File: config.mk
export PLATFORM = asap7
export DESIGN_NAME = debounce_scheduler_flat
export DESIGN_NICKNAME = d
export VERILOG_FILES = /design/src/rtl/debounce_pkg.sv /design/src/rtl/debounce_scheduler_if.sv /design/src/rtl/event_rr_arb.sv /design/src/rtl/debounce_scheduler.sv /design/src/flat_wrapper.sv
export SDC_FILE = /design/constraint.sdc
export NUM_CORES = 1
export LEC_CHECK = 0
export ABC_CLOCK_PERIOD_IN_PS = 393
export BUFFER_PORTS_ARGS = -buffer_cell BUFx3_ASAP7_75t_R
export CORE_MARGIN = 0.75
export CORE_UTILIZATION = 52
export CORNER = WC
export CTS_CLUSTER_DIAMETER = 20
export DETAILED_ROUTE_END_ITERATION = 10
export HOLD_SLACK_MARGIN = 15.0
export PLACE_DENSITY_LB_ADDON = 0.1
export SLEW_MARGIN = 30
export SYNTH_ARGS = -nofsm -noshare
export SYNTH_HDL_FRONTEND = slang
export SYNTH_SLANG_ARGS = --single-unit
export TNS_END_PERCENT = 1
File: constraint.sdc
# times in ps, capacitances in fF
create_clock -name Clk -period 393 [get_ports Clk]
set_input_delay 39.3 -clock Clk [delete_from_list [all_inputs] [get_ports Clk]]
set_output_delay 39.3 -clock Clk [all_outputs]
set_load 3 [all_outputs]
File: src/rtl/debounce_pkg.sv
// rtl/debounce_pkg.sv - shared types, defaults and width helper for the debounce scheduler
// Purpose : event FSM state type, default tick/sample constants, index-width function.
// Ports   : none (package).
package debounce_pkg;

    localparam int N_SW_DEF     = 4;
    localparam int SAMPLES_DEF  = 4;
    localparam int TICK_DIV_DEF = 50000;   // 50 MHz system clock -> 1 ms sample tick

    typedef enum logic {
        ST_IDLE,
        ST_PRESENT
    } ev_state_t;

    // Index width for n items; never less than one bit so a single switch still has an id.
    function automatic int id_width(input int n);
        return (n > 1) ? $clog2(n) : 1;
    endfunction

endpackage

File: src/rtl/debounce_scheduler_if.sv
// rtl/debounce_scheduler_if.sv - event handshake bundle between scheduler and consumer
// Purpose : groups the valid/ack event channel and the sticky overrun flag.
// Ports   : master = scheduler side (drives EvValid/EvId/EvLevel/EvOverrun, takes EvAck)
//           slave  = consumer side (takes the event, drives EvAck)
interface debounce_scheduler_if #(
    parameter int N_SW = 4
);
    import debounce_pkg::*;

    localparam int ID_W = id_width(N_SW);

    logic            EvValid;
    logic [ID_W-1:0] EvId;
    logic            EvLevel;
    logic            EvAck;
    logic            EvOverrun;

    modport master (
        output EvValid,
        output EvId,
        output EvLevel,
        output EvOverrun,
        input  EvAck
    );

    modport slave (
        input  EvValid,
        input  EvId,
        input  EvLevel,
        input  EvOverrun,
        output EvAck
    );

endinterface

File: src/rtl/event_rr_arb.sv
// rtl/event_rr_arb.sv - combinational round-robin select over pending switch events
// Purpose : picks the first set pend bit at or after rr_ptr, wrapping past N_SW-1.
// Ports   : pend    - pending-event bits, one per switch
//           rr_ptr  - search start index (always < N_SW)
//           grant   - index of the selected switch (0 when nothing pending)
//           any_req - at least one pend bit set
module event_rr_arb
    import debounce_pkg::*;
#(
    parameter int N_SW = 4,
    parameter int ID_W = id_width(N_SW)
) (
    input  logic [N_SW-1:0] pend,
    input  logic [ID_W-1:0] rr_ptr,
    output logic [ID_W-1:0] grant,
    output logic            any_req
);

    always_comb begin : sel
        int   j;
        logic found;
        grant   = '0;
        any_req = |pend;
        found   = 1'b0;
        j       = 0;
        for (int k = 0; k < N_SW; k++) begin
            j = int'(rr_ptr) + k;
            if (j >= N_SW) begin
                j = j - N_SW;
            end
            if (!found && pend[j]) begin
                found = 1'b1;
                grant = j[ID_W-1:0];
            end
        end
    end

endmodule

File: src/rtl/debounce_scheduler.sv
// rtl/debounce_scheduler.sv - multi-switch 4-of-4 debouncer with round-robin event delivery
// Purpose : synchronises N_SW switches, samples them on a divided tick, filters each with
//           all-agree history, queues level changes and hands them out one at a time.
// Ports   : Clk, Rst  - clock, synchronous active-high reset
//           Enable    - 0 freezes tick counter, histories and debounced levels
//           SwIn      - raw switch levels
//           SwOutDB   - debounced levels
//           Tick      - one-cycle pulse at each sample instant
//           ev        - event channel (EvValid/EvId/EvLevel/EvAck/EvOverrun)
module debounce_scheduler
    import debounce_pkg::*;
#(
    parameter int N_SW     = N_SW_DEF,
    parameter int SAMPLES  = SAMPLES_DEF,
    parameter int TICK_DIV = TICK_DIV_DEF
) (
    input  logic                  Clk,
    input  logic                  Rst,
    input  logic                  Enable,
    input  logic [N_SW-1:0]       SwIn,
    output logic [N_SW-1:0]       SwOutDB,
    output logic                  Tick,
    debounce_scheduler_if.master  ev
);

    localparam int ID_W  = id_width(N_SW);
    localparam int CNT_W = $clog2(TICK_DIV);

    logic [N_SW-1:0]    sync_q1;
    logic [N_SW-1:0]    sync_q2;
    logic [CNT_W-1:0]   tick_cnt;
    logic [SAMPLES-1:0] hist [N_SW];
    logic [N_SW-1:0]    db_next;
    logic [N_SW-1:0]    chg;
    logic [N_SW-1:0]    clr;
    logic [N_SW-1:0]    pend;
    logic [ID_W-1:0]    rr_ptr;
    logic [ID_W-1:0]    grant;
    logic [ID_W-1:0]    ev_id;
    logic               any_req;
    logic               ev_valid;
    logic               overrun;
    ev_state_t          state;

    // Two-flop synchroniser; reset so nothing stale survives a mid-run reset.
    always_ff @(posedge Clk) begin
        if (Rst) begin
            sync_q1 <= '0;
            sync_q2 <= '0;
        end else begin
            sync_q1 <= SwIn;
            sync_q2 <= sync_q1;
        end
    end

    // Tick is decoded from the counter so it lines up with the wrap cycle exactly.
    assign Tick = Enable && (tick_cnt == CNT_W'(TICK_DIV - 1));

    always_ff @(posedge Clk) begin
        if (Rst) begin
            tick_cnt <= '0;
        end else if (Enable) begin
            tick_cnt <= Tick ? '0 : tick_cnt + 1'b1;
        end
    end

    // Decision uses the history before this tick's shift, giving SAMPLES+1 ticks of latency.
    always_comb begin
        db_next = SwOutDB;
        for (int i = 0; i < N_SW; i++) begin
            if (&hist[i]) begin
                db_next[i] = 1'b1;
            end else if (~|hist[i]) begin
                db_next[i] = 1'b0;
            end
        end
    end

    assign chg = Tick ? (db_next ^ SwOutDB) : '0;

    always_comb begin
        clr = '0;
        if (state == ST_PRESENT && ev.EvAck) begin
            clr[ev_id] = 1'b1;
        end
    end

    always_ff @(posedge Clk) begin
        if (Rst) begin
            for (int i = 0; i < N_SW; i++) begin
                hist[i] <= '0;
            end
            SwOutDB <= '0;
        end else if (Tick) begin
            for (int i = 0; i < N_SW; i++) begin
                hist[i] <= {hist[i][SAMPLES-2:0], sync_q2[i]};
            end
            SwOutDB <= db_next;
        end
    end

    // A new change beats an ack on the same switch; overrun only when the old event is
    // still outstanding and not being retired this cycle.
    always_ff @(posedge Clk) begin
        if (Rst) begin
            pend    <= '0;
            overrun <= 1'b0;
        end else begin
            pend    <= (pend & ~clr) | chg;
            overrun <= overrun | (|(chg & pend & ~clr));
        end
    end

    event_rr_arb #(
        .N_SW (N_SW),
        .ID_W (ID_W)
    ) u_arb (
        .pend    (pend),
        .rr_ptr  (rr_ptr),
        .grant   (grant),
        .any_req (any_req)
    );

    always_ff @(posedge Clk) begin
        if (Rst) begin
            state    <= ST_IDLE;
            ev_valid <= 1'b0;
            ev_id    <= '0;
            rr_ptr   <= '0;
        end else begin
            case (state)
                ST_IDLE: begin
                    if (any_req) begin
                        ev_id    <= grant;
                        ev_valid <= 1'b1;
                        state    <= ST_PRESENT;
                    end
                end
                ST_PRESENT: begin
                    if (ev.EvAck) begin
                        ev_valid <= 1'b0;
                        rr_ptr   <= (ev_id == ID_W'(N_SW - 1)) ? '0 : ev_id + 1'b1;
                        state    <= ST_IDLE;
                    end
                end
                default: begin
                    state    <= ST_IDLE;
                    ev_valid <= 1'b0;
                end
            endcase
        end
    end

    assign ev.EvValid   = ev_valid;
    assign ev.EvId      = ev_id;
    // Live level of the presented switch so the consumer sees any change made since grant.
    assign ev.EvLevel   = ev_valid & SwOutDB[ev_id];
    assign ev.EvOverrun = overrun;

endmodule

File: src/flat_wrapper.sv
// flat-port wrapper written by rule: the top's interface ports become plain ports
module debounce_scheduler_flat import debounce_pkg::*;
#(
    parameter int N_SW     = N_SW_DEF,
    parameter int SAMPLES  = SAMPLES_DEF,
    parameter int TICK_DIV = TICK_DIV_DEF
)
  (Clk, Rst, Enable, SwIn, SwOutDB, Tick, ev_EvValid, ev_EvId, ev_EvLevel, ev_EvOverrun, ev_EvAck);
  debounce_scheduler_if #(.N_SW(N_SW)) ev_i ();
  input  logic Clk;
  input  logic Rst;
  input  logic Enable;
  input  logic [N_SW-1:0] SwIn;
  output logic [N_SW-1:0] SwOutDB;
  output logic Tick;
  output wire logic [$bits(ev_i.EvValid)-1:0] ev_EvValid;
  output wire logic [$bits(ev_i.EvId)-1:0] ev_EvId;
  output wire logic [$bits(ev_i.EvLevel)-1:0] ev_EvLevel;
  output wire logic [$bits(ev_i.EvOverrun)-1:0] ev_EvOverrun;
  input wire logic [$bits(ev_i.EvAck)-1:0] ev_EvAck;
  assign ev_EvValid = ev_i.EvValid;
  assign ev_EvId = ev_i.EvId;
  assign ev_EvLevel = ev_i.EvLevel;
  assign ev_EvOverrun = ev_i.EvOverrun;
  assign ev_i.EvAck = ev_EvAck;
  debounce_scheduler #(.N_SW(N_SW), .SAMPLES(SAMPLES), .TICK_DIV(TICK_DIV)) u_core (.Clk(Clk), .Rst(Rst), .Enable(Enable), .SwIn(SwIn), .SwOutDB(SwOutDB), .Tick(Tick), .ev(ev_i));
endmodule
# After elaboration in Yosys (flattened, before gate mapping)
# Memories as Yosys holds them, arrays and structs flattened.
# Index checks and enable logic that the tools add are counted.
classes:
  n_addsub: 9
  n_lt_le_gt_ge: 10
  eq_ne: 4
  mux: 54
  n_bitwise: 13
  n_reduce_logical: 22
op_table:
  columns: ["operator", "n"]
  rows:
  - ["$lt A32 B4 Y1 const B", 4]
  - ["$mux W32", 4]
  - ["$mux W1", 30]
  - ["$mux W4", 6]
  - ["$reduce_or A4 Y1", 6]
  - ["$add A16 B1 Y16 const B", 1]
  - ["$eq A16 B16 Y1 const B", 1]
  - ["$mux W16", 1]
  - ["$reduce_and A4 Y1", 4]
  - ["$and A4 B4 Y4", 3]
  - ["$sub A3 B3 Y4 const B", 3]
  - ["$bmux W1 S2", 5]
  - ["$mux W2", 5]
  - ["$ge A3 B3 Y1 const B", 3]
  - ["$add A2 B2 Y3 const B", 2]
  - ["$logic_and A1 B1 Y1", 6]
  - ["$reduce_and A2 Y1", 3]
  - ["$or A1 B1 Y1", 5]
  - ["$not A4 Y4", 1]
  - ["$or A4 B4 Y4", 1]
  - ["$pmux W1 S2", 2]
  - ["$sub A2 B3 Y4 const B", 1]
  - ["$xor A4 B4 Y4", 1]
  - ["$add A2 B1 Y3 const B", 1]
  - ["other kinds (11)", 13]
totals:
  regBits: 39
  ramBits: 16
  inputBits: 8
  out_inout_bits: 10
  wordCells: 123
  n_memories: 1
mem_list:
  columns: ["memory", "depth", "width", "rd", "rd_ports_with_merged_regs", "wr", "line", "source"]
  rows:
  - ["u_core.hist", 4, 4, 4, 0, 4, "debounce_scheduler.sv:32", "logic [SAMPLES-1:0] hist [N_SW];"]

# Logic depth before layout (Yosys ltp)
# Gate-level depths: netlist of the first run.
logic_depth:
  word_depth: 15
  ltp_mapped: 7
  mapped_depth_nobuf: 6

# Hierarchy
# From an unflattened synthesis of the first run, not the netlist that was laid out.
hier_totals:
  cells_unflattened: 261
  hier_area_um2: 36.202
modules_own_cells:
  columns: ["module", "instances", "cells_each", "area_per_inst_um2", "seq_area_each_um2"]
  rows:
  - ["debounce_scheduler", 1, 247, 34.948, 16.038]
  - ["event_rr_arb", 1, 14, 1.254, 0.000]

# Worst setup path after synthesis of the first run
# OpenSTA, ideal clock, no wires.
synth_timing:
  path_type: "reg-to-reg"
  from: "reg u_core.tick_cnt[3]"
  to: "reg u_core.tick_cnt[11]"
  setup_time_ps: 28.1
  t_arrival_ps: 401.4
  required_ps: 364.9
  slack_ps: -36.6
  stages_incl_launch_ff: 7
  path_buffers: 1
  synth_period_minus_slack_ps: 429.6
  cell_sequence: "DFFHQNx1 > OR5x1 > OR5x1 > BUFx6f > OR2x2 > XOR2x2 > AND2x2"
synth_between:
  elab_chain_cells: 3
  elab_cells_between_ends: 4
  cone_classes: "add/sub: 1; eq/ne: 1; mux: 1; reduce/logical: 1"
synth_rtl:
  columns: ["element", "line", "source"]
  rows:
  - ["from (decl)", "debounce_scheduler.sv:31", "logic [CNT_W-1:0] tick_cnt;"]
  - ["from (signal assigned)", "debounce_scheduler.sv:63", "tick_cnt <= Tick ? '0 : tick_cnt + 1'b1;"]
  - ["parallel branches: the longest is 2 deep, another holds $add A16 B1 Y16", null, null]
  - ["$mux W16 *", "debounce_scheduler.sv:63", null]
# Mark *: on every way between the ends.
# A chain may end at the register's enable or synchronous reset.

# Worst setup path after layout of the first run
layout_timing:
  from: "reg u_core.tick_cnt[4]"
  to: "reg u_core.tick_cnt[11]"
# The elaborated chain is that of the path after synthesis.

==> results.md, run 1 <==
- Outcome: finished with violations
- Failing checks: setup timing
- Clk slew on worst S/H paths: 83 ps
- WL final: 601 µm
- Fin crit share: 110%
- Fmax: ~2300 MHz
- Layout fillers: 370
- Number of synthesized register bits: 55
- CP Class: reg2reg
- Power per cell area: ~4500 nW/µm²
- Post-Syn Instances: 262
- HPWL after detailed placement: 432 µm
- Setup-failing EPs final: 9
- Drt initial violations: 92
- FFs w/ async S/R, synth: 0%
- Grt total ovfl: 0
- DRT antenna net count: 0
- Hold Path Stages: 4
- Setup WS post-layout: -39.6 ps
- Initial Utilization: 53.0%
- Clock tree buffer depth: 2
- Layout Nets: 332
- Reg2reg path depth: 6
- # IOs: 18
- Crit path capture type: flop
- Vias post-DR: ~2.5k
- Relative slew slack: 48.4%
- M4 usage in global routing: under 10%
- Max-slew violation count: 0
- Die area: 99.5 µm²
- Max-cap violations: 0
- Non-Filler Instances: 387
- Min Hold Slack: 34.1 ps
- First-pass iteration count of the detailed router: 4
- Die Y: 9.98 µm
- Vias/cell: 6.50
- Cell taking the most area after synthesis: DFFHQNx1
- Crit start category: flop
- Core box area: between 70 and 80 µm²
- Min-delay worst type: in2reg
- Most frequent cells in the layout: 55 x DFFHQNx1, 47 x BUFx2, 22 x BUFx3
- Residual DRC: 0
- Max FO, Critical Path: 4
- Slew @ Worst Pin: 165 ps
- Per-cell routed wire length: between 1.5 and 2 µm
- Synth top area cells: DFFHQNx1 43%, OAI22x1 7.8%, OR3x1 4.0%
- Tot GR Track Use: 7.97%
- Commonest non-fill, non-tap cell in the layout: DFFHQNx1
- Die Width: 9.98 µm
- Post-synthesis cell area: 37.4 µm²
- RSZ-0062 raised after global routing: yes
- VDD IR max: 1470 µV
- Share of the synthesized area in the top cell type: 42.9%
- Area of the multi-input gates: 19.1 µm²
- Cells after DPL: 357
- Synth Area per Inst: 0.143 µm²
- CTS Buf Count: 5
- Core Util, Final: 63.4%
- Pin count of the biggest net entering global routing: 23
- Share of layout cells above drive strength 1: 37.8%
- Antenna diodes: 0
- DP Worst Slack: -16.0 ps
- P&R area growth vs syn: 19.7%
- Library cells used by synthesis: 38
- M3 Usage GRT: between 15 and 20%
- Global-route wire length before repair: 1040 µm
- Fin. Hold Viols: 0
- Ys Warns: 1
- Main synth FF type: DFFHQNx1
- Tot Pwr: 201 µW
- P_leak: 602 nW
- Grt M2 use: between 10% and 20%
- Minimum clock period: 433 ps
- Fin Clk Skew: 12.6 ps
- GRT Max-Usage Layer: M2
- Register area: roughly 16 µm²
- Register area share after synthesis: 42.9%
- Syn nets: 270
- Crit path DAT: 500 ps
- Vias in the first global route: 2,369
- Clk root buf: BUFx2
- Clk sinks: 55
- Clk Latency, worst-skew pair: 91 ps
- IO Port Bufs: 17
- CTS tree: done
- GP Congestion: 0.551
- WP data required: 461 ps
- H-tree lvl count: 2
- Placement row count: 31
## registers in the layout, summed over array words and instances, names as in the netlist
name and count:
u_core.SwOutDB 4, u_core.sync_q1 4, u_core.state 1, u_core.sync_q2 4, u_core.hist 16, u_core.pend 4
u_core.ev.EvOverrun 1, u_core.ev.EvValid 1, u_core.tick_cnt 16, u_core.rr_ptr 2, u_core.ev.EvId 2
## critical path: stages, from the launching register on
cell	delay (ps)
DFFHQNx1	99
BUFx3	35
OR5x1	63
OR5x1	91
OR2x2	47
XOR2x2	48
AND2x2	28
## Yosys cell counts (7+ instances only)
cell type,number
AND3x1,13
AO21x1,15
AOI21x1,8
BUFx2,7
DFFHQNx1,55
INVx1,21
NAND2x1,14
NOR2x1,8
OA211x2,8
OA21x2,7
OAI22x1,20
OR3x1,17
## power by group
part	switching, mW	internal, mW
clock	0.0436	0.0147
combinational	0.00531	0.00504
sequential	0.000962	0.131
total	0.0499	0.151
## metal layers
layer  up-vias  wire, µm
M3          85       291
M5           0        11
M4          14        33
M1        1058         -
M7           -         0
M2        1357       265
M6           0         0
## stage by stage
| stage | cell area (µm²) | TNS (ps) |
|---|---|---|
| floorplan | 37.4 | -283 |
| global placement | 41.8 | -36.0 |
| detailed placement | 41.8 | -43.4 |
| finish | 44.7 | -220 |
| CTS | 44.7 | -220 |
| global route | 44.7 | -481 |
## final cells by class
type | count | area share (%)
Inverter | 24 | 2.51
Clock inverter | 3 | 0.652
Clock buffer | 5 | 0.815
Multi-Input combinational cell | 168 | 42.7
Sequential cell | 55 | 35.9
Timing Repair Buffer | 70 | 13.4
Tap cell | 62 | 4.04
## logic make-up (layout without fill, tap and decap cells)
group / count (synthesis) / count (layout) / share of synthesized area [%]
AO/OA/AOI/OAI: 70 / 70 / 23.4
buffers and inverters: 39 / 102 / 6.44
flip-flops: 55 / 55 / 42.9
AND/OR/NAND/NOR: 92 / 92 / 24.6
XOR/XNOR: 6 / 6 / 2.65
## final timing paths
path / end / slack (ps) / startpoint
worst max-delay path: u_core.tick_cnt[11] / -40 / u_core.tick_cnt[4]
worst max register to register: u_core.tick_cnt[11] / -40 / u_core.tick_cnt[4]
worst min register to register: u_core.sync_q2[1] / 59 / u_core.sync_q1[1]
worst min-delay path: u_core.pend[0] / 34 / Rst
## what timing repair did
item                       4_1_cts  5_1_grt
setup endpoints to repair       31       34
resized for setup               14        2
setup buffers                    6        0
pin swaps                       10        3
hold buffers                    16        0
hold endpoints to repair        17        0
Power figures use the tool's default switching activity.
==> run 2, diff against run 1 <==
--- a/config.mk
+++ b/config.mk
@@ -17,5 +17,7 @@
 export SLEW_MARGIN = 30
 export SYNTH_ARGS = -nofsm -noshare
 export SYNTH_HDL_FRONTEND = slang
+export SYNTH_HIERARCHICAL = 1
+export SYNTH_MINIMUM_KEEP_SIZE = 0
 export SYNTH_SLANG_ARGS = --single-unit
 export TNS_END_PERCENT = 1
==> run 2 against run 1 <==
  * The flow still finishes with violations (setup timing)
  * Fmax fell by 6.9%
  * Clock power rose by 21%
  * First-iteration DRC count fell by 75%
  * Global-route usage fell by 0.60 points
  * Critical path type unchanged
  * Largest cell class unchanged
  * Largest power group unchanged
==> results.md, run 2 <==
- FFs w/ async S/R, synth: 0%
- Antenna diodes: 0
- Synth Area per Inst: ~0.14 µm²
- Register area share after synthesis: 44.3%
- Die Width: 9.84 µm
- Cell taking the most area after synthesis: DFFHQNx1
- Post-synth top cells: 55 x DFFHQNx1, 27 x INVx1, 20 x OAI22x1
- Core Util, Final: 64.6%
- WL final: 561 µm
- Die Y: 9.84 µm
- P&R area growth vs syn: 20.2%
- Residual DRC: 0
- Vias in the first global route: 2,247
- Vias/cell: roughly 6.4
- Reg2reg end: u_core/hist[0][1]
- CTS tree: done
- Fin. Hold Viols: 0
- Most instantiated library cell after synthesis: DFFHQNx1
- Min Hold Slack: 27.3 ps
- Reg2reg path depth: 8
- Number of synthesized register bits: 55
- Syn nets: ~270
- Setup-failing EPs final: 37
- HPWL after detailed placement: 410 µm
- Cells after DPL: 352
- Relative slew slack: a little over two thirds
- Setup crit end: u_core/hist[0][1]
- CP Class: reg2reg
- Worst reg2reg setup slack: -71 ps
- Non-Filler Instances: roughly 380
- Power per cell area: 4910 nW/µm²
- Post-synthesis cell area: 36.2 µm²
- Main synth FF type: DFFHQNx1
- Largest regs: u_core/hist (16), u_core/tick_cnt (16)
- First-pass iteration count of the detailed router: 4
- Core box area: 67.4 µm²
- Per-cell routed wire length: 1.47 µm
- WP data required: 457 ps
- Synth top area cells: DFFHQNx1 44%, OAI22x1 8.1%, AO21x1 3.6%
- Max-cap violations: 0
- Outcome: finished with violations
- Library cells used by synthesis: 34
- Vias post-DR: 2,440
- Slew @ Worst Pin: 95.3 ps
- Crit path capture type: flop
- Total negative slack for setup checks: -2054 ps
- Drt initial violations: 23
- IO Port Bufs: 17
- Grt total ovfl: 0
- CTS Buf Count: 5
- Die area: 96.9 µm²
- Clk Latency, worst-skew pair: 87 ps
- VDD IR max: 1720 µV
- Failing checks: setup timing
- CP cell instances: OR4x2 -> OR2x2 -> OR4x1 -> BUFx2 -> BUFx2 -> OR2x2 -> BUFx3 -> OAI22x1
- Layout Nets: 330
- # IOs: 18
- Pin count of the biggest net entering global routing: 20
- Minimum clock period: 464 ps
- Fmax: 2150 MHz
- DRT antenna net count: 0
- Global-route wire length before repair: 945 µm
- Delay of the slowest critical-path stage: between 90 and 100 ps
- H-tree lvl count: 2
- Most frequent cells in the layout: 55 x DFFHQNx1, 48 x BUFx2, 25 x INVx1
- Tot GR Track Use: between 7 and 8%
- GP Congestion: about 0.54
- Share of layout cells above drive strength 1: 37.9%
- RSZ-0062 raised after global routing: yes
- Clk root buf: BUFx2
- Ys Warns: 34
- Setup WS post-layout: -71.5 ps
- Fin Clk Skew: 9.08 ps
- Share of the synthesized area in the top cell type: 44.3%
- Min-delay worst type: in2reg
- Placement row count: 30
- Crit start category: flop
- Fin crit share: 118%
- P_leak: around 600 nW
- Clk sinks: 55
- Max FO, Critical Path: 6
- Critical Path Source: u_core/tick_cnt[0]
- Initial Utilization: 53.7%
- Max stage delay cell, worst path: DFFHQNx1
- Post-Syn Instances: 261
- Commonest non-fill, non-tap cell in the layout: DFFHQNx1
- Crit path DAT: 529 ps
- Clk slew on worst S/H paths: 75 ps
- Clock tree buffer depth: 2
- Layout fillers: 362
- Max-slew violation count: 0
- RR Startpoint: u_core/tick_cnt[0]
[run 2: changes by cell type after synthesis, moves of 4 or more]
| cell | delta |
|---|---|
| OR4x1 | +5 |
| INVx1 | +6 |
| AND4x1 | -4 |
| OAI21x1 | +5 |
| BUFx2 | +5 |
[run 2: how the worst min path moves through the flow]
| stage | slack [ps] | end | cells past startpoint | from |
|---|---|---|---|---|
| after floorplan | 49 | u_core/sync_q1[0] | 1 | SwIn[0] |
| after global placement | 68 | u_core/sync_q2[2] | 1 | u_core/sync_q1[2] |
| after detailed placement | 69 | u_core/sync_q2[2] | 1 | u_core/sync_q1[2] |
| after CTS | 15 | u_core/sync_q1[3] | 4 | SwIn[3] |
| after global routing | 22 | u_core/rr_ptr[0] | 4 | ev_EvAck |
| final | 27 | u_core/rr_ptr[1] | 4 | ev_EvAck |
[run 2: power by group]
group | internal [mW] | leakage, nW | total, mW | switching, mW
Clock | 0.0313 | 15.7 | 0.0707 | 0.0394
Sequential | 0.131 | 140 | 0.132 | 0.000608
Combinational | 0.00535 | 439 | 0.0113 | 0.00549
[run 2: area by class of cell]
class,instances,area [µm²],area share [%]
Sequential cell,55,16.0,36.9
Clock buffer,6,0.802,1.84
Inverter,29,1.34,3.08
Tap cell,60,1.75,4.02
Multi-Input combinational cell,161,17.6,40.4
Timing Repair Buffer,70,5.93,13.6
Clock inverter,1,0.0729,0.168
[run 2: layer usage]
metal  global-route usage [%]  routed length (µm)  vias up
M6                          0                   0        0
M3                       14.6                 274       85
M1                          -                   -     1037
M4                       2.00                  29       16
M2                       17.2                 245     1302
M7                          0                   0        -
M5                       2.09                  11        0
[run 2: worst max-delay path, delay by kind of cell, from the launching register on]
kind            cells  cell delay [ps]
simple gates        4              218
buf+inv             3              107
flops               1               95
compound gates      1               23
[run 2: metrics by stage]
step                instance area (µm²)  power, mW  setup slack (ps)
floorplan                          36.2      0.143             -76.7
global placement                   40.6      0.146             -34.2
detailed placement                 40.6      0.146             -36.5
CTS                                43.0      0.215             -71.9
global route                       43.5      0.219             -87.0
finish                             43.5      0.214             -71.5
[run 2: cell families after synthesis]
kind of cell	count (synthesis)	synth area share, %
flops	55	44.3
simple gates	84	22.5
compound gates	71	23.4
xor+xnor	6	2.66
buf+inv	45	7.13
[run 2: timing repair]
action | in CTS | in global routing
resized for setup | 6 | 5
endpoints found under the hold margin | 21 | 2
setup buffers | 4 | 2
endpoints found under the setup margin | 33 | 37
hold buffers | 15 | 2
pin swaps | 5 | 3
